The PDK used here is ASAP7 with modified .lib files: the timing, capacitance and power values were changed, while the .lef, .gds and wire RC files are unchanged. All results below are for the modified .lib, and differ from what the original PDK gives.

`src/rtl/bcd_pkg.sv`:
```
// Shared types and constants for the sequential packed-BCD adder/subtractor.
// Digit validity helper is used on the accept edge to build the error flag.
package bcd_pkg;

    typedef enum logic [1:0] {
        IDLE = 2'd0,
        RUN  = 2'd1,
        DONE = 2'd2
    } state_t;

    localparam logic [3:0] BCD_MAX = 4'd9;
    localparam logic [3:0] BCD_ADJ = 4'd6;

    function automatic logic is_bcd(input logic [3:0] nibble);
        return (nibble <= BCD_MAX);
    endfunction

endpackage

```
`src/rtl/bcd_digit_adder.sv`:
```
// Single decimal digit adder: x + y + c with the classic +6 correction above nine.
// Out-of-range inputs still produce a defined (mod 16) digit.
module bcd_digit_adder
    import bcd_pkg::*;
(
    input  logic [3:0] i_x,
    input  logic [3:0] i_y,
    input  logic       i_c,
    output logic [3:0] o_digit,
    output logic       o_carry
);

    logic [4:0] w_sum;

    assign w_sum = {1'b0, i_x} + {1'b0, i_y} + {4'b0000, i_c};

    // NOTE: every output gets a default first so no path through the block can infer a latch.
    always_comb begin
        o_digit = w_sum[3:0];
        o_carry = 1'b0;
        if (w_sum > {1'b0, BCD_MAX}) begin
            o_digit = w_sum[3:0] + BCD_ADJ;
            o_carry = 1'b1;
        end
    end

endmodule

```
`src/rtl/bcd_addsub_seq.sv`:
```
// Multi-digit packed-BCD adder/subtractor, one digit per clock, least significant digit first.
// Subtraction adds the nines' complement of B with an inverted borrow as the initial carry.
module bcd_addsub_seq
    import bcd_pkg::*;
#(
    parameter int DIGITS = 4
) (
    input  logic                clk,
    input  logic                rst_n,
    input  logic                in_valid,
    output logic                in_ready,
    input  logic [4*DIGITS-1:0] a,
    input  logic [4*DIGITS-1:0] b,
    input  logic                cin,
    input  logic                sub,
    output logic                out_valid,
    input  logic                out_ready,
    output logic [4*DIGITS-1:0] result,
    output logic                cout,
    output logic                err
);

    localparam int IDX_W = (DIGITS > 1) ? $clog2(DIGITS) : 1;
    localparam logic [IDX_W-1:0] LAST_IDX = IDX_W'(DIGITS - 1);

    state_t              r_state;
    logic [IDX_W-1:0]    r_idx;
    logic [4*DIGITS-1:0] r_a;
    logic [4*DIGITS-1:0] r_b;
    logic                r_sub;
    logic                r_carry;
    logic [4*DIGITS-1:0] r_result;
    logic                r_cout;
    logic                r_err;
    logic                r_out_valid;

    logic [3:0]          w_a_dig;
    logic [3:0]          w_b_dig;
    logic [3:0]          w_y;
    logic [3:0]          w_digit;
    logic                w_carry;
    logic                w_in_err;

    // Current digit of each latched operand, selected by the index counter.
    always_comb begin
        w_a_dig = '0;
        w_b_dig = '0;
        for (int d = 0; d < DIGITS; d++) begin
            if (r_idx == IDX_W'(d)) begin
                w_a_dig = r_a[4*d +: 4];
                w_b_dig = r_b[4*d +: 4];
            end
        end
    end

    assign w_y = r_sub ? (BCD_MAX - w_b_dig) : w_b_dig;

    bcd_digit_adder u_digit_adder (
        .i_x     (w_a_dig),
        .i_y     (w_y),
        .i_c     (r_carry),
        .o_digit (w_digit),
        .o_carry (w_carry)
    );

    always_comb begin
        w_in_err = 1'b0;
        for (int d = 0; d < DIGITS; d++) begin
            if (!is_bcd(a[4*d +: 4]) || !is_bcd(b[4*d +: 4])) begin
                w_in_err = 1'b1;
            end
        end
    end

    // NOTE: state is updated with non-blocking assignments so every register sees pre-edge values.
    always_ff @(posedge clk) begin
        if (!rst_n) begin
            // NOTE: operand registers are reset too; cheap here and keeps the datapath free of X.
            r_state     <= IDLE;
            r_idx       <= '0;
            r_a         <= '0;
            r_b         <= '0;
            r_sub       <= 1'b0;
            r_carry     <= 1'b0;
            r_result    <= '0;
            r_cout      <= 1'b0;
            r_err       <= 1'b0;
            r_out_valid <= 1'b0;
        end else begin
            case (r_state)
                IDLE: begin
                    if (in_valid) begin
                        r_a      <= a;
                        r_b      <= b;
                        r_sub    <= sub;
                        r_carry  <= sub ? ~cin : cin;
                        r_err    <= w_in_err;
                        r_result <= '0;
                        r_idx    <= '0;
                        r_state  <= RUN;
                    end
                end
                RUN: begin
                    for (int d = 0; d < DIGITS; d++) begin
                        if (r_idx == IDX_W'(d)) begin
                            r_result[4*d +: 4] <= w_digit;
                        end
                    end
                    r_carry <= w_carry;
                    if (r_idx == LAST_IDX) begin
                        r_cout      <= w_carry;
                        r_out_valid <= 1'b1;
                        r_state     <= DONE;
                    end else begin
                        r_idx <= r_idx + IDX_W'(1);
                    end
                end
                DONE: begin
                    if (out_ready) begin
                        r_out_valid <= 1'b0;
                        r_state     <= IDLE;
                    end
                end
                default: begin
                    r_state     <= IDLE;
                    r_out_valid <= 1'b0;
                end
            endcase
        end
    end

    assign in_ready  = (r_state == IDLE);
    assign out_valid = r_out_valid;
    assign result    = r_result;
    assign cout      = r_cout;
    assign err       = r_err;

endmodule

```
`config.mk`:
```
export PLATFORM = asap7
export DESIGN_NAME = bcd_addsub_seq
export DESIGN_NICKNAME = d
export VERILOG_FILES = /design/src/rtl/bcd_pkg.sv /design/src/rtl/bcd_digit_adder.sv /design/src/rtl/bcd_addsub_seq.sv
export SDC_FILE = /design/constraint.sdc
export NUM_CORES = 1
export LEC_CHECK = 0
export ABC_AREA = 1
export BUFFER_PORTS_ARGS = -buffer_cell BUFx2_ASAP7_75t_R
export CAP_MARGIN = 0
export CORE_AREA = 1 1 11.7 11.9
export CORNER = TC
export CTS_CLUSTER_DIAMETER = 15
export DETAILED_ROUTE_END_ITERATION = 6
export DIE_AREA = 0 0 12.7 12.9
export PLACE_DENSITY = 0.73
export SYNTH_ARGS = -nofsm -noshare
export SYNTH_HDL_FRONTEND = slang
export SYNTH_SLANG_ARGS = --single-unit
export TC_NLDM_LIB_FILES = /design/modified/asap7sc7p5t_AO_RVT_TT_nldm_211120.lib /design/modified/asap7sc7p5t_INVBUF_RVT_TT_nldm_220122.lib /design/modified/asap7sc7p5t_OA_RVT_TT_nldm_211120.lib /design/modified/asap7sc7p5t_SIMPLE_RVT_TT_nldm_211120.lib /design/modified/asap7sc7p5t_SEQ_RVT_TT_nldm_220123.lib
export TNS_END_PERCENT = 30
```
`constraint.sdc`:
```
# times in ps, capacitances in fF
create_clock -name clk -period 915 [get_ports clk]
set_clock_uncertainty 5 [all_clocks]
set_input_delay 45.75 -clock clk [delete_from_list [all_inputs] [get_ports clk]]
set_output_delay 45.75 -clock clk [all_outputs]
set_load 5 [all_outputs]
```
`asap7_excerpts/config.mk`:
```
# Excerpt of asap7/config.mk
# A value set with ?= is a default, which the design's own settings replace.
export DONT_USE_CELLS          = *x1p*_ASAP7* *xp*_ASAP7*
export DONT_USE_CELLS          += SDF* ICG*
export IO_PLACER_H             ?= M4
export IO_PLACER_V             ?= M5
export MIN_ROUTING_LAYER       ?= M2
export MIN_CLK_ROUTING_LAYER   ?= M4
export MAX_ROUTING_LAYER       ?= M7
```
`asap7_excerpts/tech.lef`:
```
# Excerpt of asap7/lef/asap7_tech_1x_201209.lef
LAYER M2
  TYPE ROUTING ;
  DIRECTION HORIZONTAL ;
  WIDTH 0.018 ;
  PITCH 0.045 0.036 ;
END M2
LAYER M3
  TYPE ROUTING ;
  DIRECTION VERTICAL ;
  PITCH 0.036 ;
  WIDTH 0.018 ;
END M3
LAYER M4
  TYPE ROUTING ;
  DIRECTION HORIZONTAL ;
  PITCH 0.048 ;
  WIDTH 0.024 ;
END M4
LAYER M5
  TYPE ROUTING ;
  DIRECTION VERTICAL ;
  PITCH 0.048 ;
  WIDTH 0.024 ;
END M5
LAYER M6
  TYPE ROUTING ;
  DIRECTION HORIZONTAL ;
  PITCH 0.064 ;
  WIDTH 0.032 ;
END M6
LAYER M7
  TYPE ROUTING ;
  DIRECTION VERTICAL ;
  PITCH 0.064 ;
  WIDTH 0.032 ;
  TYPE ROUTING ;
  DIRECTION VERTICAL ;
END M7
# Excerpt of asap7/lef/asap7sc7p5t_28_R_1x_220121a.lef
SITE asap7sc7p5t
  CLASS CORE ;
  SIZE 0.054 BY 0.270 ;
END asap7sc7p5t
```
`asap7_excerpts/setRC.tcl`:
```
# Excerpt of asap7/setRC.tcl
# kohm/um and fF/um, for estimates until the routed wires are extracted.
set_layer_rc -layer M2 -resistance 4.62311E-02 -capacitance 1.84542E-01
set_layer_rc -layer M3 -resistance 3.63251E-02 -capacitance 1.53955E-01
set_layer_rc -layer M4 -resistance 2.03083E-02 -capacitance 1.89434E-01
set_layer_rc -layer M5 -resistance 1.93005E-02 -capacitance 1.71593E-01
set_layer_rc -layer M6 -resistance 1.18619E-02 -capacitance 1.76146E-01
set_layer_rc -layer M7 -resistance 1.25311E-02 -capacitance 1.47030E-01
set_wire_rc -signal -resistance 3.23151E-02 -capacitance 1.73323E-01
set_wire_rc -clock -resistance 5.13971E-02 -capacitance 1.44549E-01
```
`asap7_excerpts/modified/cells.lib`:
```
/* Modified .lib (not the original ASAP7 values) */
/* An excerpt, not the whole library; the values are the modified ones that the flow read. It holds,
   for a selection of cell families, the type with the most instances after synthesis of run 1. Some
   cells of the worst setup path after synthesis of run 1 are included. Some of that path's arcs
   have their delay table, with only the index points near the path's slews and loads. Of an arc's
   conditions, only those that set its delay on the path are kept. The other tables are samples, cut
   to their first index points. Units and nominal conditions, the same in each file, are given once.
   Everything else is left out. */
/* /design/modified/asap7sc7p5t_AO_RVT_TT_nldm_211120.lib (modified) */
library (asap7sc7p5t_AO_RVT_TT_nldm_211120) {
  delay_model : table_lookup;
  capacitive_load_unit (1,ff);
  leakage_power_unit : "1pW";
  time_unit : "1ps";
  voltage_unit : "1V";
  nom_voltage : 0.7;
  lu_table_template (delay_template_7x7_x1) {
    variable_1 : input_net_transition;
    variable_2 : total_output_net_capacitance;
  }
  cell (AO21x1_ASAP7_75t_R) {
    area : 0.08748;
    leakage_power () {
      value : 78.8665;
    }
    pin (Y) {
      direction : output;
      function : "(A1 * A2) + (B)";
      timing () {
        related_pin : "A1";
        timing_sense : positive_unate;
        timing_type : combinational;
        cell_rise (delay_template_7x7_x1) {
          index_1 ("5, 10");
          index_2 ("0.72, 1.44");
          values ( \
            "27.5987, 33.0157", \
            "29.4326, 34.8469" \
          );
        }
      }
    }
    pin (A1) {
      direction : input;
      capacitance : 0.817357;
      rise_capacitance : 0.817357;
      fall_capacitance : 0.804794;
    }
    pin (A2) {
      direction : input;
      capacitance : 0.837929;
      rise_capacitance : 0.837929;
      fall_capacitance : 0.837327;
    }
    pin (B) {
      direction : input;
      capacitance : 0.838983;
      rise_capacitance : 0.82983;
      fall_capacitance : 0.838983;
    }
  }
}
/* /design/modified/asap7sc7p5t_INVBUF_RVT_TT_nldm_220122.lib (modified) */
library (asap7sc7p5t_INVBUF_RVT_TT_nldm_211120) {
  lu_table_template (delay_template_7x7_x1) {
    variable_1 : input_net_transition;
    variable_2 : total_output_net_capacitance;
  }
  cell (BUFx2_ASAP7_75t_R) {
    area : 0.0729;
    leakage_power () {
      value : 98.2267;
    }
    pin (Y) {
      direction : output;
      function : "A";
    }
    pin (A) {
      direction : input;
      capacitance : 0.726619;
      rise_capacitance : 0.726619;
      fall_capacitance : 0.726553;
    }
  }
  cell (BUFx6f_ASAP7_75t_R) {
    area : 0.1458;
    pin (Y) {
      direction : output;
      function : "A";
      timing () {
        related_pin : "A";
        timing_sense : positive_unate;
        timing_type : combinational;
        cell_fall (delay_template_7x7_x1) {
          index_1 ("20, 40");
          index_2 ("5.76, 11.52, 23.04");
          values ( \
            "23.9485, 27.7916, 34.6312", \
            "30.1943, 34.171, 41.0667" \
          );
        }
      }
    }
    pin (A) {
      direction : input;
      capacitance : 1.6359;
      rise_capacitance : 1.6343;
      fall_capacitance : 1.6359;
    }
  }
  cell (INVx1_ASAP7_75t_R) {
    area : 0.04374;
    leakage_power () {
      value : 42.9734;
    }
    pin (Y) {
      direction : output;
      function : "!A";
      timing () {
        related_pin : "A";
        timing_sense : negative_unate;
        timing_type : combinational;
        cell_fall (delay_template_7x7_x1) {
          index_1 ("40, 80");
          index_2 ("2.88, 5.76");
          values ( \
            "39.579, 56.4289", \
            "53.4465, 75.8994" \
          );
        }
      }
    }
    pin (A) {
      direction : input;
      capacitance : 0.750113;
      rise_capacitance : 0.750113;
      fall_capacitance : 0.749773;
    }
  }
}
/* /design/modified/asap7sc7p5t_OA_RVT_TT_nldm_211120.lib (modified) */
library (asap7sc7p5t_OA_RVT_TT_nldm_211120) {
  lu_table_template (delay_template_7x7_x1) {
    variable_1 : input_net_transition;
    variable_2 : total_output_net_capacitance;
  }
  power_lut_template (power_template_7x7_x1) {
    variable_1 : input_transition_time;
    variable_2 : total_output_net_capacitance;
  }
  cell (OA211x2_ASAP7_75t_R) {
    area : 0.11664;
    leakage_power () {
      value : 79.223;
    }
    pin (Y) {
      direction : output;
      function : "(A1 * B * C) + (A2 * B * C)";
      internal_power () {
        related_pin : "C";
        when : "(!A1 * A2 * B)";
        rise_power (power_template_7x7_x1) {
          index_1 ("5, 10, 20");
          index_2 ("1.44, 2.88");
          values ( \
            "0.169679, 0.175253", \
            "0.167902, 0.173601", \
            "0.166636, 0.171898" \
          );
        }
      }
    }
    pin (A1) {
      direction : input;
      capacitance : 0.702852;
      rise_capacitance : 0.695697;
      fall_capacitance : 0.702852;
    }
    pin (A2) {
      direction : input;
      capacitance : 0.744348;
      rise_capacitance : 0.743977;
      fall_capacitance : 0.744348;
    }
    pin (B) {
      direction : input;
      capacitance : 0.567089;
      rise_capacitance : 0.567089;
      fall_capacitance : 0.558071;
    }
    pin (C) {
      direction : input;
      capacitance : 0.582414;
      rise_capacitance : 0.582414;
      fall_capacitance : 0.570033;
    }
  }
  cell (OA22x2_ASAP7_75t_R) {
    area : 0.1458;
    pin (Y) {
      direction : output;
      function : "(A1 * B1) + (A1 * B2) + (A2 * B1) + (A2 * B2)";
      timing () {
        related_pin : "A2";
        timing_sense : positive_unate;
        timing_type : combinational;
        when : "(!A1 * B1 * !B2)";
        cell_rise (delay_template_7x7_x1) {
          index_1 ("20, 40");
          index_2 ("1.44, 2.88");
          values ( \
            "38.8044, 44.2023", \
            "47.0495, 52.5333" \
          );
        }
      }
    }
    pin (A1) {
      direction : input;
      capacitance : 0.788018;
      rise_capacitance : 0.778431;
      fall_capacitance : 0.788018;
    }
    pin (A2) {
      direction : input;
      capacitance : 0.843643;
      rise_capacitance : 0.843643;
      fall_capacitance : 0.842799;
    }
    pin (B1) {
      direction : input;
      capacitance : 0.720219;
      rise_capacitance : 0.720104;
      fall_capacitance : 0.720219;
    }
    pin (B2) {
      direction : input;
      capacitance : 0.798709;
      rise_capacitance : 0.798709;
      fall_capacitance : 0.78892;
    }
  }
}
/* /design/modified/asap7sc7p5t_SIMPLE_RVT_TT_nldm_211120.lib (modified) */
library (asap7sc7p5t_SIMPLE_RVT_TT_nldm_211120) {
  lu_table_template (delay_template_7x7_x1) {
    variable_1 : input_net_transition;
    variable_2 : total_output_net_capacitance;
  }
  power_lut_template (power_template_7x7_x1) {
    variable_1 : input_transition_time;
    variable_2 : total_output_net_capacitance;
  }
  cell (AND2x2_ASAP7_75t_R) {
    area : 0.08748;
    leakage_power () {
      value : 73.3951;
    }
    pin (Y) {
      direction : output;
      function : "(A * B)";
    }
    pin (A) {
      direction : input;
      capacitance : 0.633157;
      rise_capacitance : 0.633157;
      fall_capacitance : 0.615835;
    }
    pin (B) {
      direction : input;
      capacitance : 0.689482;
      rise_capacitance : 0.689093;
      fall_capacitance : 0.689482;
    }
  }
  cell (AND2x4_ASAP7_75t_R) {
    area : 0.1458;
    pin (Y) {
      direction : output;
      function : "(A * B)";
      timing () {
        related_pin : "B";
        timing_sense : positive_unate;
        timing_type : combinational;
        cell_rise (delay_template_7x7_x1) {
          index_1 ("10, 20, 40");
          index_2 ("2.88, 5.76");
          values ( \
            "20.1789, 23.7591", \
            "23.3771, 26.9482", \
            "28.2726, 31.9331" \
          );
        }
      }
    }
    pin (A) {
      direction : input;
      capacitance : 1.33989;
      rise_capacitance : 1.33989;
      fall_capacitance : 1.31018;
    }
    pin (B) {
      direction : input;
      capacitance : 1.29221;
      rise_capacitance : 1.29094;
      fall_capacitance : 1.29221;
    }
  }
  cell (FAx1_ASAP7_75t_R) {
    area : 0.20412;
    leakage_power () {
      value : 199.458;
    }
    pin (CON) {
      direction : output;
      function : "(!A * !B) + (!A * !CI) + (!B * !CI)";
      timing () {
        related_pin : "B";
        timing_sense : negative_unate;
        timing_type : combinational;
        when : "(!A * CI)";
        cell_rise (delay_template_7x7_x1) {
          index_1 ("5, 10, 20, 40");
          index_2 ("2.88, 5.76, 11.52");
          values ( \
            "38.6261, 61.4916, 107", \
            "40.0708, 62.9978, 108.547", \
            "43.3353, 66.3781, 112.118", \
            "49.7943, 72.8912, 118.307" \
          );
        }
      }
    }
    pin (SN) {
      direction : output;
      function : "(A * B * !CI) + (A * !B * CI) + (!A * B * CI) + (!A * !B * !CI)";
    }
    pin (A) {
      direction : input;
      capacitance : 2.32024;
      rise_capacitance : 2.31558;
      fall_capacitance : 2.32024;
    }
    pin (B) {
      direction : input;
      capacitance : 2.53582;
      rise_capacitance : 2.53474;
      fall_capacitance : 2.53582;
    }
    pin (CI) {
      direction : input;
      capacitance : 1.89796;
      rise_capacitance : 1.89522;
      fall_capacitance : 1.89796;
    }
  }
  cell (NAND2x1_ASAP7_75t_R) {
    area : 0.08748;
    leakage_power () {
      value : 52.0042;
    }
    pin (Y) {
      direction : output;
      function : "(!A) + (!B)";
      timing () {
        related_pin : "B";
        timing_sense : negative_unate;
        timing_type : combinational;
        cell_rise (delay_template_7x7_x1) {
          index_1 ("5, 10, 20, 40");
          index_2 ("0.72, 1.44, 2.88");
          values ( \
            "8.25062, 11.2529, 16.9972", \
            "9.95876, 12.9052, 18.6615", \
            "13.0422, 16.4443, 22.1985", \
            "17.4204, 22.0621, 29.2885" \
          );
        }
      }
      internal_power () {
        related_pin : "B";
        rise_power (power_template_7x7_x1) {
          index_1 ("5, 10, 20");
          index_2 ("0.72, 1.44");
          values ( \
            "0.153177, 0.15927", \
            "0.147151, 0.151925", \
            "0.14119, 0.144822" \
          );
        }
      }
    }
    pin (A) {
      direction : input;
      capacitance : 1.0892;
      rise_capacitance : 1.0892;
      fall_capacitance : 1.04937;
    }
    pin (B) {
      direction : input;
      capacitance : 1.08936;
      rise_capacitance : 1.08773;
      fall_capacitance : 1.08936;
    }
  }
  cell (NOR2x1_ASAP7_75t_R) {
    area : 0.08748;
    leakage_power () {
      value : 73.0359;
    }
    pin (Y) {
      direction : output;
      function : "(!A * !B)";
      timing () {
        related_pin : "B";
        timing_sense : negative_unate;
        timing_type : combinational;
        cell_fall (delay_template_7x7_x1) {
          index_1 ("40, 80");
          index_2 ("1.44, 2.88");
          values ( \
            "20.1616, 26.9904", \
            "26.7393, 36.1575" \
          );
        }
      }
    }
    pin (A) {
      direction : input;
      capacitance : 1.39189;
      rise_capacitance : 1.3396;
      fall_capacitance : 1.39189;
    }
    pin (B) {
      direction : input;
      capacitance : 1.41388;
      rise_capacitance : 1.41388;
      fall_capacitance : 1.41045;
    }
  }
  cell (OR3x1_ASAP7_75t_R) {
    area : 0.08748;
    leakage_power () {
      value : 64.2112;
    }
    pin (Y) {
      direction : output;
      function : "(A) + (B) + (C)";
      timing () {
        related_pin : "A";
        timing_sense : positive_unate;
        timing_type : combinational;
        cell_rise (delay_template_7x7_x1) {
          index_1 ("5, 10, 20");
          index_2 ("0.72, 1.44");
          values ( \
            "13.0386, 16.0377", \
            "14.6808, 17.6742", \
            "17.4983, 20.499" \
          );
        }
      }
    }
    pin (A) {
      direction : input;
      capacitance : 0.834028;
      rise_capacitance : 0.834028;
      fall_capacitance : 0.831071;
    }
    pin (B) {
      direction : input;
      capacitance : 0.779817;
      rise_capacitance : 0.763858;
      fall_capacitance : 0.779817;
    }
    pin (C) {
      direction : input;
      capacitance : 0.780221;
      rise_capacitance : 0.762772;
      fall_capacitance : 0.780221;
    }
  }
  cell (XOR2x2_ASAP7_75t_R) {
    area : 0.16038;
    leakage_power () {
      value : 150.756;
    }
    pin (Y) {
      direction : output;
      function : "(A * !B) + (!A * B)";
      timing () {
        related_pin : "A";
        timing_sense : negative_unate;
        timing_type : combinational;
        when : "B";
        cell_fall (delay_template_7x7_x1) {
          index_1 ("5, 10, 20");
          index_2 ("1.44, 2.88, 5.76");
          values ( \
            "27.4631, 30.6106, 36.0325", \
            "29.1098, 32.2651, 37.669", \
            "32.022, 35.1643, 40.5869" \
          );
        }
      }
    }
    pin (A) {
      direction : input;
      capacitance : 0.985296;
      rise_capacitance : 0.897887;
      fall_capacitance : 0.985296;
    }
    pin (B) {
      direction : input;
      capacitance : 1.04007;
      rise_capacitance : 1.04007;
      fall_capacitance : 1.03184;
    }
  }
}
/* /design/modified/asap7sc7p5t_SEQ_RVT_TT_nldm_220123.lib (modified) */
library (asap7sc7p5t_SEQ_RVT_TT_nldm_220123) {
  lu_table_template (delay_template_7x7) {
    variable_1 : input_net_transition;
    variable_2 : total_output_net_capacitance;
  }
  power_lut_template (passive_power_template_7x1) {
    variable_1 : input_transition_time;
  }
  cell (DFFHQNx1_ASAP7_75t_R) {
    area : 0.2916;
    leakage_power () {
      value : 147.032;
    }
    pin (QN) {
      direction : output;
      function : "IQN";
      timing () {
        related_pin : "CLK";
        timing_sense : non_unate;
        timing_type : rising_edge;
        cell_rise (delay_template_7x7) {
          index_1 ("5, 10, 20");
          index_2 ("5.76, 11.52, 23.04");
          values ( \
            "75.9226, 100.503, 147.981", \
            "77.7229, 102.303, 149.777", \
            "81.1132, 105.693, 153.171" \
          );
        }
      }
    }
    pin (CLK) {
      direction : input;
      capacitance : 0.631399;
      rise_capacitance : 0.631041;
      fall_capacitance : 0.631399;
      internal_power () {
        when : "(!D * !QN)";
        fall_power (passive_power_template_7x1) {
          index_1 ("5, 10");
          values ( \
            "0.516453, 0.513365" \
          );
        }
      }
    }
    pin (D) {
      direction : input;
      capacitance : 0.743233;
      rise_capacitance : 0.743233;
      fall_capacitance : 0.739089;
    }
    ff (IQN,IQNN) {
      clocked_on : "CLK";
      next_state : "!D";
    }
  }
}
```
# results with the modified .lib
== Cells and area after synthesis of run 1, for the excerpt's cell types ==
Instances and area
  DFFHQNx1: number 57, total area 16.621 um^2
  NAND2x1: number 56, total area 4.899 um^2
  INVx1: number 46, total area 2.012 um^2
  OA211x2: number 33, total area 3.849 um^2
  AO21x1: number 20, total area 1.750 um^2
  AND2x2: number 16, total area 1.400 um^2
  BUFx2: number 14, total area 1.021 um^2
  NOR2x1: number 8, total area 0.700 um^2
  OR3x1: number 7, total area 0.612 um^2
  AND2x4: number 6, total area 0.875 um^2
  XOR2x2: number 5, total area 0.802 um^2
  FAx1: number 3, total area 0.612 um^2
  OA22x2: number 2, total area 0.292 um^2
  BUFx6f: number 1, total area 0.146 um^2
  other types (19): number 74, total area 8.908 um^2
  total: number 348, total area 44.498 um^2

== Worst setup path after synthesis of run 1, arc by arc ==
OpenSTA, ideal clock, no wires.
Start of the path
  kind: flip-flop to flip-flop
  launch clock arrival: 0.0 ps
Arcs
  DFFHQNx1: arc CLK -> QN, transitions rise -> rise, input slew 0.0 ps, fanout 5, load 7.57 fF, arc delay 81.8 ps
  NOR2x1: arc B -> Y, transitions rise -> fall, input slew 78.8 ps, fanout 2, load 2.41 fF, arc delay 32.8 ps
  BUFx6f: arc A -> Y, transitions fall -> fall, input slew 36.4 ps, fanout 10, load 10.83 fF, arc delay 32.5 ps
  INVx1: arc A -> Y, transitions fall -> rise, input slew 18.0 ps, fanout 3, load 2.27 fF, arc delay 28.9 ps
  OA22x2: arc A2 -> Y, transitions rise -> rise, input slew 38.6 ps, fanout 1, load 0.82 fF, arc delay 44.1 ps
  OA21x2: arc B -> Y, transitions rise -> rise, input slew 15.0 ps, fanout 1, load 0.82 fF, arc delay 33.3 ps
  OA21x2: arc B -> Y, transitions rise -> rise, input slew 15.3 ps, fanout 1, load 0.90 fF, arc delay 33.7 ps
  XOR2x2: arc A -> Y, transitions rise -> fall, input slew 15.3 ps, fanout 1, load 2.54 fF, arc delay 33.0 ps
  FAx1: arc B -> CON, transitions fall -> rise, input slew 16.5 ps, fanout 2, load 3.32 fF, arc delay 45.7 ps
  FAx1: arc CI -> SN, transitions rise -> rise, input slew 80.2 ps, fanout 2, load 2.08 fF, arc delay 82.0 ps
  INVx1: arc A -> Y, transitions rise -> fall, input slew 76.9 ps, fanout 3, load 3.35 fF, arc delay 55.9 ps
  NAND3x1: arc C -> Y, transitions fall -> rise, input slew 63.5 ps, fanout 2, load 3.06 fF, arc delay 43.9 ps
  NAND2x2: arc B -> Y, transitions rise -> fall, input slew 48.6 ps, fanout 4, load 5.78 fF, arc delay 24.3 ps
  NAND2x2: arc B -> Y, transitions fall -> rise, input slew 32.2 ps, fanout 4, load 3.66 fF, arc delay 21.8 ps
  NAND2x1: arc B -> Y, transitions rise -> fall, input slew 35.4 ps, fanout 1, load 1.09 fF, arc delay 13.9 ps
  NAND2x1: arc B -> Y, transitions fall -> rise, input slew 17.6 ps, fanout 1, load 2.24 fF, arc delay 18.8 ps
  NAND2x2: arc B -> Y, transitions rise -> fall, input slew 27.5 ps, fanout 4, load 4.36 fF, arc delay 17.0 ps
  NAND2x1: arc B -> Y, transitions fall -> rise, input slew 22.0 ps, fanout 1, load 1.29 fF, arc delay 16.3 ps
  AND2x4: arc B -> Y, transitions rise -> rise, input slew 30.9 ps, fanout 1, load 0.74 fF, arc delay 23.4 ps
End of the path
  arrival: 683.4 ps
  data required time: 893.5 ps
  setup slack: 210.1 ps

# results with the modified .lib
==> results of run 1 <==
==> through the flow <==
step | instances | worst slack (ps)
after CTS | 485 | 124
after global placement | 471 | 143
final | 485 | 125
after detailed placement | 471 | 125
after floorplan | 348 | 210
after global routing | 485 | 90.9
==> power groups by stage <==
stage | Clock (mW) | Sequential, mW | Combinational (mW)
2_1_floorplan | 0 | 0.0814 | 0.0652
3_3_place_gp | 0 | 0.0824 | 0.0741
3_5_place_dp | 0 | 0.0824 | 0.0749
4_1_cts | 0.0514 | 0.0797 | 0.0752
5_1_grt | 0.0541 | 0.0801 | 0.0786
6_report | 0.0509 | 0.0797 | 0.0748
==> synthesized netlist by cell type, types with 3 or more instances <==
cell | n | share of area
AND3x1 | 5 | 0.0098
DFFHQNx1 | 57 | 0.37
FAx1 | 3 | 0.014
OA21x2 | 27 | 0.062
BUFx2 | 14 | 0.023
NAND3x1 | 6 | 0.022
AND2x4 | 6 | 0.020
NOR2x1 | 8 | 0.016
AO32x1 | 4 | 0.010
AND2x2 | 16 | 0.031
NAND2x1 | 56 | 0.11
NAND2x2 | 5 | 0.016
NOR2x2 | 3 | 0.0098
OAI21x1 | 7 | 0.018
INVx1 | 46 | 0.045
OR3x1 | 7 | 0.014
OA211x2 | 33 | 0.087
AO21x1 | 20 | 0.039
XOR2x2 | 5 | 0.018
OR4x1 | 3 | 0.0069
==> registers in the layout, indices dropped and copies added (netlist names), 2 cells and up <==
signal	count
result	16
r_b	16
r_idx	2
r_state	2
r_a	16
==> worst reg2reg max path, stage delays in order, from the launching register on <==
cell and delay, ps:
DFFHQNx1 119, INVx5 68, NOR2x2 24, INVx1 29
OA22x2 42, OA21x2 34, OA21x2 35, XOR2x2 34
FAx1 47, FAx1 88, INVx1 59, NAND3x1 47
NAND2x2 26, NAND2x2 24, NAND2x1 15, NAND2x1 19
NAND2x2 18, NAND2x1 21, AND2x4 24
==> cell families after synthesis <==
logic type / count (synthesis) / share of synthesized area
adders and majority gates: 5 / 0.0197
DFF: 57 / 0.374
xor gates and xnor gates: 6 / 0.0220
AOI/OAI and AO/OA: 96 / 0.233
buffers and inverters: 66 / 0.0809
and+or+nand+nor: 118 / 0.271
==> cell type report <==
class	instances	area [sq um]
timing repair buffer	60	4.42
clock buffer	10	0.991
sequential	57	16.6
clock inverter	4	0.321
tap	80	2.33
fill	568	63.7
multi-input combinational	225	24.3
inverter	49	2.26
==> path summary, 6_finish.rpt <==
kind           endpoint  slack, ps
max          result[13]        125
min              r_b[5]         10
max reg2reg  result[13]        125
min reg2reg         err         75
==> metal layers <==
metal	routed length (um)	vias up
M1	-	1250
M2	329	1619
M3	415	135
M4	64	42
M5	37	0
M6	0	0
M7	0	-
==> cells in the final DEF (no fill, tap or decap), types with 3 or more instances in the layout <==
cell type  synthesis  final
BUFx2             14     58
DFFHQNx1          57     57
NAND2x1           56     56
INVx1             46     45
OA211x2           33     33
OA21x2            27     27
AO21x1            20     20
AND2x2            16     16
BUFx4              0      9
NOR2x1             8      8
OR3x1              7      7
OAI21x1            7      7
NAND3x1            6      6
AND2x4             6      6
NAND2x2            5      5
AND3x1             5      5
XOR2x2             5      5
AO32x1             4      4
NOR2x2             3      3
OR4x1              3      3
INVx3              0      3
FAx1               3      3
BUFx3              1      3
==> out/metrics.yaml, run 1 <==
die_x_um: 12.7
syn2layout_area_growth_pct: 15.1
io_pins: 58
design_area_sq_um: 51.2
die-area_sq_um: 164
post_cts_resized: 0
synth_seq_area_share: 0.374
use_m2: 0.144
drc_errors: 0
required_ps: 965
path_delay_family: "simple AND/OR/NAND/NOR gates"
drt_pre_antenna_iters: 3
status: "finished, final reports clean"
vias: 3046
pwr-share-seq: 0.388
r2r_start: "r_idx[0]"
path_buf_inv: 3
maxSlewViolCount: 0
cts_buffers: 9
final_util: 0.446
drt_iter0_markers: 59
internal-power_mw: 0.118
hold_class: "input pin to register"
final.period_utilization: 0.864
power.share.clock: 0.248
power_leakage_nw: 26.5
top_usage_layer: "M2"
core_area_sq_um: 115
slew_headroom: 0.296
grt_usage: 0.0659
p_total_mw: 0.205
drive_gt1_frac: 0.442
p_sw_mw: 0.0869
die_y_um: 12.9
crit_start: "r_idx[0]"
synth.distinct_cells: 33
grt-ovfl-total: 0
tritoncts: "done"
worstHoldStart: "b[5]"
clkSinkCount: 57
finalSetupViolCount: 0
end_kind: "register"
worst_slew_pin_slew_ps: 225
path_depth: 18
syn_nets: 389
fin_crit_ps: 790
fin_nets: 443
ant_nets: 0
diodes: 0
start_util: 0.387
crit_fanout: 14
cap_violations: 0
grt_pass1_wl_um: 1400
grt_max_degree: 54
r2r_cells: 18
cp_slowest_stage_delay_ps: 119
cts_htree_levels: 3
place_area_sq_um: 49.9
fin_setup_tns_ps: 0
clk_pin_slew_ps: 24
cts-root-buf: "BUFx4"
wl_per_cell_um: 1.74
yosysWarnings: 1
use_m3: 0.130
switching_share: 0.423
cp-start-kind: "register"
arrival_ps: 840
clk_latency_ps: 67
syn-mean-instance-area_sq_um: 0.128
p_per_area_nw_per_um2: 4010
hold_viol_final: 0
portBuffers: 57
netlist_area_sq_um: 44.5
synth_cells: 348
critical_path_class: "register to register"
rsz0062_at_grt: "false"
synth-main-ff-cell: "DFFHQNx1"
min_path_cells: 2
path_cells: "INVx5 > NOR2x2 > INVx1 > OA22x2 > OA21x2 > OA21x2 > XOR2x2 > FAx1 > FAx1 > INVx1 > NAND3x1 > NAND2x2 > NAND2x2 > NAND2x1 > NAND2x1 > NAND2x2 > NAND2x1 > AND2x4"
cts_hold_buf: 0
dp_hpwl_um: 651
cts_setup_buffers: 0
cts_buffer_depth: 2
critPathSlowestCell: "DFFHQNx1"
routed_wl_um: 845
gp_congestion: 0.527
fmax_ghz: 1.27
synth-async-reset-ratio: 0
pwr-share-comb: 0.364
placementRows: 40
vdd_drop_max_mv: 1.48
via_per_inst: 6.28
grt_pass1_vias: 3023
ys_seq_elements: 57
hold_ws_ps: 10.1
grt_use_m4: 0.0265
(Power assumes the default switching activity.)
==> run 2, diff against run 1 <==
- ABC_AREA: 1 -> not set
# results with the modified .lib
==> out/metrics.yaml, run 2 <==
power.share.clock: 0.282  # +0.034
drc_errors: 0  # unchanged
cts_hold_buf: 0  # unchanged
cp_slowest_stage_delay_ps: 123  # +4 ps
required_ps: 963  # -2 ps
yosysWarnings: 1  # unchanged
syn_nets: 386  # -0.77%
synth-main-ff-cell: "DFFHQNx1"
use_m3: 0.118  # -0.0118
gp_congestion: 0.560  # +6.4%
finalSetupViolCount: 0  # unchanged
r2r_cells: 15  # -3
die_x_um: 12.7  # unchanged
start_util: 0.390  # +0.00241
drive_gt1_frac: 0.495  # +0.0530
fmax_ghz: 1.20  # -5.0%
final.period_utilization: 0.909  # +0.0455
power_leakage_nw: 27.0  # +1.9%
yosysTopAreaCell: "DFFHQNx1"
die-area_sq_um: 164  # unchanged
syn2layout_area_growth_pct: 14.6
grt_max_degree: 64  # +19%
cp-start-kind: "register"
cts_buffer_depth: 2  # unchanged
synth.area.top_cells: "DFFHQNx1 37%, OA211x2 14%, NAND2x1 9.6%, OA21x2 4.6%, INVx1 3.6%"
syn-mean-instance-area_sq_um: 0.130  # +1.5%
switching_share: 0.403  # -0.0199
ant_nets: 0  # unchanged
routed_wl_um: 856  # +1.3%
cp-endpoint: "result[14]"
routed-wl-m3_um: 388  # -6.5%
internal-power_mw: 0.121  # +2.2%
pwr-share-seq: 0.389  # about the same
critical_path_class: "register to register"
p_sw_mw: 0.0818  # -5.9%
critPathSlowestCell: "FAx1"
fin_nets: 436  # -1.6%
rsz0062_at_grt: "false"
wl_m4_um: 86  # +34%
path_delay_family: "compound AO/OA/AOI/OAI gates"
synth_cells: 345  # -0.86%
final_cell_mix: "57 x DFFHQNx1, 57 x BUFx2, 54 x OA211x2"
worst_slew_pin_slew_ps: 246  # +21.0 ps
grt-ovfl-total: 0  # unchanged
cts_buffers: 9  # unchanged
dp_slack_ps: 87.4  # -37.5 ps
grt_pass1_vias: 2926  # -3.2%
netlist_area_sq_um: 44.8  # +0.62%
grt_pass1_wl_um: 1400  # unchanged
vdd_drop_max_mv: 1.87  # +27%
path_buf_inv: 1  # -2
hold_class: "input pin to register"
diodes: 0  # unchanged
grt_usage: 0.0653  # -0.000602
grt_use_m4: 0.0279  # +0.00144
clk_latency_ps: 68  # about the same
p_per_area_nw_per_um2: 3950  # -1.4%
arrival_ps: 880  # +40 ps
dp_hpwl_um: 640  # -1.6%
fillers: 565  # -0.53%
via_per_inst: 6.63  # +5.5%
pwr-share-comb: 0.330  # -0.034
final_cells: 480  # -1.0%
synth_seq_area_share: 0.371  # -0.00231
clkSinkCount: 57  # unchanged
ys_seq_elements: 57  # unchanged
fin_crit_ps: 832  # +41.6 ps
end_kind: "register"
placementRows: 40  # unchanged
tritoncts: "done"
post_cts_resized: 0  # unchanged
clk_pin_slew_ps: 26  # about the same
wl_per_cell_um: 1.78  # +2.4%
core_area_sq_um: 115  # unchanged
use_m2: 0.155  # +0.0112
io_pins: 58  # unchanged
yosys-top-cells-count: "57 x DFFHQNx1, 54 x OA211x2, 49 x NAND2x1"
die_y_um: 12.9  # unchanged
status: "finished, final reports clean"
path_cells: "INVx11 > OA211x2 > AO21x1 > XNOR2x2 > FAx1 > NAND2x1 > AO22x1 > OA21x2 > OAI21x1 > FAx1 > NOR2x1 > OA21x2 > AND3x1 > AO211x2 > OA211x2"
fin_setup_tns_ps: 0  # unchanged
vias: 3180  # +4.4%
portBuffers: 57  # unchanged
synth_top_area_frac: 0.371  # -0.00231
slew_headroom: 0.231  # -0.0657
maxSlewViolCount: 0  # unchanged
drt_iter0_markers: 72  # +22%
cts_htree_levels: 3  # unchanged
timing.rr.end: "result[14]"
dp_cells: 464  # -1.5%
drt_pre_antenna_iters: 3  # unchanged
path_depth: 15  # -3
hold_viol_final: 0  # unchanged
synth.most_common_cell: "DFFHQNx1"
cts_setup_buffers: 0  # unchanged
fin_ws_ps: 83.2  # -41.6 ps
crit_start: "r_idx[1]"
cap_violations: 0  # unchanged
m2Wirelength_um: 357  # +8.5%
cts-root-buf: "BUFx4"
crit_fanout: 10  # -4
r2r_slack_ps: 83  # -42 ps
top_usage_layer: "M2"
r2r_start: "r_idx[1]"
synth-async-reset-ratio: 0  # unchanged
synth.distinct_cells: 32  # -3.0%
## run 2: power groups by stage
stage               clock network [mW]  registers (mW)  logic, mW
finish                          0.0571          0.0788     0.0669
global route                    0.0604          0.0792     0.0697
detailed placement                   0          0.0815     0.0667
floorplan                            0          0.0806     0.0582
global placement                     0          0.0815     0.0663
CTS                             0.0577          0.0789     0.0669
## run 2: metrics by stage
stage | cell area (sq um) | util | hold slack (ps) | total power, mW
after CTS | 51.3 | 0.446 | 11.1 | 0.203
after global placement | 49.7 | 0.432 | 83.8 | 0.148
after floorplan | 44.8 | - | 63.5 | 0.139
after detailed placement | 49.7 | 0.432 | 84.3 | 0.148
after global routing | 51.3 | 0.446 | 9.87 | 0.209
final | 51.3 | 0.446 | 11.7 | 0.203
## run 2: layout make-up
class,count,area (sq um),area share
inverter,39,1.87,0.0364
clock buffer,12,1.27,0.0247
multi-input combinational,227,24.3,0.475
timing repair buffer,61,4.51,0.0878
clock inverter,4,0.350,0.00682
tap,80,2.33,0.0455
sequential,57,16.6,0.324
## run 2: worst min-delay path by stage
stage                     slack, ps  startpoint         end  cells past startpoint
after CTS                        11   out_ready  r_state[1]                      3
final                            12   out_ready  r_state[1]                      3
after detailed placement         84   out_valid   out_valid                      2
after global placement           84   out_valid   out_valid                      2
after floorplan                  64   out_ready   out_valid                      2
after global routing             10   out_ready  r_state[1]                      3
## run 2: worst min-delay path: stages
cell     delay (ps)
BUFx2            16
OR3x1            19
AOI21x1          17
## run 2: kinds of logic after synthesis
group	Yosys count	share of synthesized area
DFF	57	0.371
and+or+nand+nor	102	0.204
buffers and inverters	61	0.0850
xor gates and xnor gates	9	0.0329
AOI/OAI and AO/OA	112	0.290
adders and majority gates	4	0.0166
## run 2: metal layers
| metal | vias up | part of all wire |
|---|---|---|
| M7 | - | 0 |
| M6 | 0 | 0 |
| M5 | 0 | 0.028 |
| M4 | 24 | 0.10 |
| M3 | 179 | 0.45 |
| M2 | 1705 | 0.42 |
| M1 | 1272 | - |
==> run 3, diff against run 2 <==
- PLACE_DENSITY: 0.73 -> 0.75
- clock period: 915 -> 710 ps (I/O delays scaled with it)
# results with the modified .lib
==> out/metrics.yaml, run 3 (synthesis results as in run 2) <==
status: "finished, violations left"
violations: "setup timing"
use_m2: 0.156  # +0.000880
placementRows: 40  # unchanged
top_usage_layer: "M2"
final_util: 0.461  # +0.0142
core_area_sq_um: 115  # unchanged
maxSlewViolCount: 0  # unchanged
routed_wl_um: 858  # +0.23%
slew_headroom: 0.314  # +0.0838
hold_viol_final: 0  # unchanged
drc_errors: 0  # unchanged
cp-start-kind: "register"
cp_slowest_stage_delay_ps: 88  # -35 ps
arrival_ps: 774  # -105 ps
crit_fanout: 6  # -4
worst_slew_pin_slew_ps: 219  # -26.8 ps
drive_gt1_frac: 0.519  # +0.0242
fin_nets: 452  # +3.7%
r2r_start: "r_idx[0]"
die_x_um: 12.7  # unchanged
die_y_um: 12.9  # unchanged
portBuffers: 57  # unchanged
vdd_drop_max_mv: 2.43  # +30%
final_cell_mix: "59 x BUFx2, 55 x DFFHQNx1, 54 x OA211x2"
cts_buffers: 9  # unchanged
fin_setup_tns_ps: -43.9  # -43.9 ps
drt_iter0_markers: 129  # +79%
io_pins: 58  # unchanged
use_m3: 0.123  # +0.00449
hold_class: "input pin to register"
place_area_sq_um: 50.4  # +1.5%
power_leakage_nw: 29.1  # +7.7%
worstHoldStart: "a[8]"
clk_pin_slew_ps: 27  # about the same
finalSetupViolCount: 6  # +6
cap_violations: 0  # unchanged
hold_ws_ps: 7.28  # -4.42 ps
dp_cells: 472  # +1.7%
p_per_area_nw_per_um2: 5140  # +30%
end_kind: "register"
final.period_utilization: 1.01  # +0.103
clk_latency_ps: 67  # about the same
timing.rr.end: "result[2]"
via_per_inst: 6.44  # -2.7%
clkSinkCount: 57  # unchanged
fmax_ghz: 1.39  # +16%
r2r_cells: 18  # +3
tritoncts: "done"
grt-ovfl-total: 0  # unchanged
fin_crit_ps: 718  # -114 ps
grt_max_degree: 55  # -14%
min_path_cells: 2  # -1
vias: 3196  # +0.50%
gp_congestion: 0.575  # +2.6%
cts_htree_levels: 3  # unchanged
grt_use_m4: 0.0284  # +0.000481
cts-root-buf: "BUFx4"
regArea_sq_um: 16.7  # +0.18%
required_ps: 766  # -197 ps
path_cells: "BUFx3 > OR2x2 > OAI21x1 > AO21x1 > XNOR2x2 > FAx1 > BUFx3 > NOR2x1 > MAJx2 > OA21x2 > OAI21x1 > FAx1 > BUFx3 > NOR2x1 > OA21x2 > AND3x1 > AO211x2 > OA211x2"
start_util: 0.390  # unchanged
syn2layout_area_growth_pct: 18.2
multiInputGateArea_sq_um: 24.3  # unchanged
final_cells: 496  # +3.3%
die-area_sq_um: 164  # unchanged
layout_commonest_cell: "BUFx2"
critPathSlowestCell: "DFFHQNx2"
p_total_mw: 0.272  # +34%
fillers: 558  # -1.2%
cts_buffer_depth: 2  # unchanged
rsz0062_at_grt: "true"
cp_common_cell: "BUFx3"
design_area_sq_um: 52.9  # +3.2%
dp_slack_ps: -58.6  # -146 ps
wl_per_cell_um: 1.73  # -3.0%
r2r_slack_ps: -8  # -91 ps
fin_ws_ps: -8.27  # -91.5 ps
grt_usage: 0.0664  # +0.00102
diodes: 0  # unchanged
drt_pre_antenna_iters: 3  # unchanged
grt_pass1_vias: 3090  # +5.6%
grt_pass1_wl_um: 1430  # +2.7%
min_to: "r_a[8]"
critical_path_class: "register to register"
dp_hpwl_um: 651  # +1.6%
ant_nets: 0  # unchanged
-- run 3: timing repair --
item / CTS / global route
endpoints found under the setup margin: 12 / 8
setup buffers: 6 / 1
endpoints found under the hold margin: 1 / 0
gates resized for setup: 3 / 0
hold buffers: 1 / 0
pin swaps: 6 / 1
-- run 3: power by group --
part / internal [mW] / leakage (nW) / switching (mW)
logic: 0.0388 / 19.2 / 0.0535
registers: 0.0948 / 8.30 / 0.00670
clock network: 0.0305 / 1.61 / 0.0477
-- run 3: how the worst max path moves through the flow --
| stage | slack (ps) | endpoint | depth (start not counted) | startpoint |
|---|---|---|---|---|
| floorplan | -84 | result[2] | 17 | r_idx[0] |
| global placement | -40 | result[2] | 15 | r_idx[1] |
| detailed placement | -59 | result[2] | 15 | r_idx[0] |
| CTS | -8 | result[2] | 18 | r_idx[0] |
| global route | -26 | result[14] | 17 | r_idx[1] |
| finish | -8 | result[2] | 18 | r_idx[0] |
-- run 3: area by class of cell --
cell class | count | area share
Clock buffer | 12 | 0.0270
Clock inverter | 4 | 0.00634
Inverter | 39 | 0.0355
Multi-Input combinational cell | 227 | 0.460
Sequential cell | 57 | 0.315
Tap cell | 80 | 0.0441
Timing Repair Buffer | 77 | 0.112
-- run 3: routing by layer --
| layer | up-vias | routed length (um) |
|---|---|---|
| M1 | 1302 | - |
| M2 | 1712 | 363 |
| M3 | 154 | 389 |
| M4 | 28 | 79 |
| M5 | 0 | 26 |
| M6 | 0 | 0 |
| M7 | - | 0 |
-- run 3: worst max-delay path, delay by kind of cell, from the launching register on --
| kind | cells | cell delay [ps] |
|---|---|---|
| AOI/OAI and AO/OA | 7 | 266 |
| xor gates and xnor gates | 1 | 44 |
| adders and majority gates | 3 | 137 |
| buffers and inverters | 3 | 92 |
| DFF | 1 | 88 |
| and+or+nand+nor | 4 | 78 |
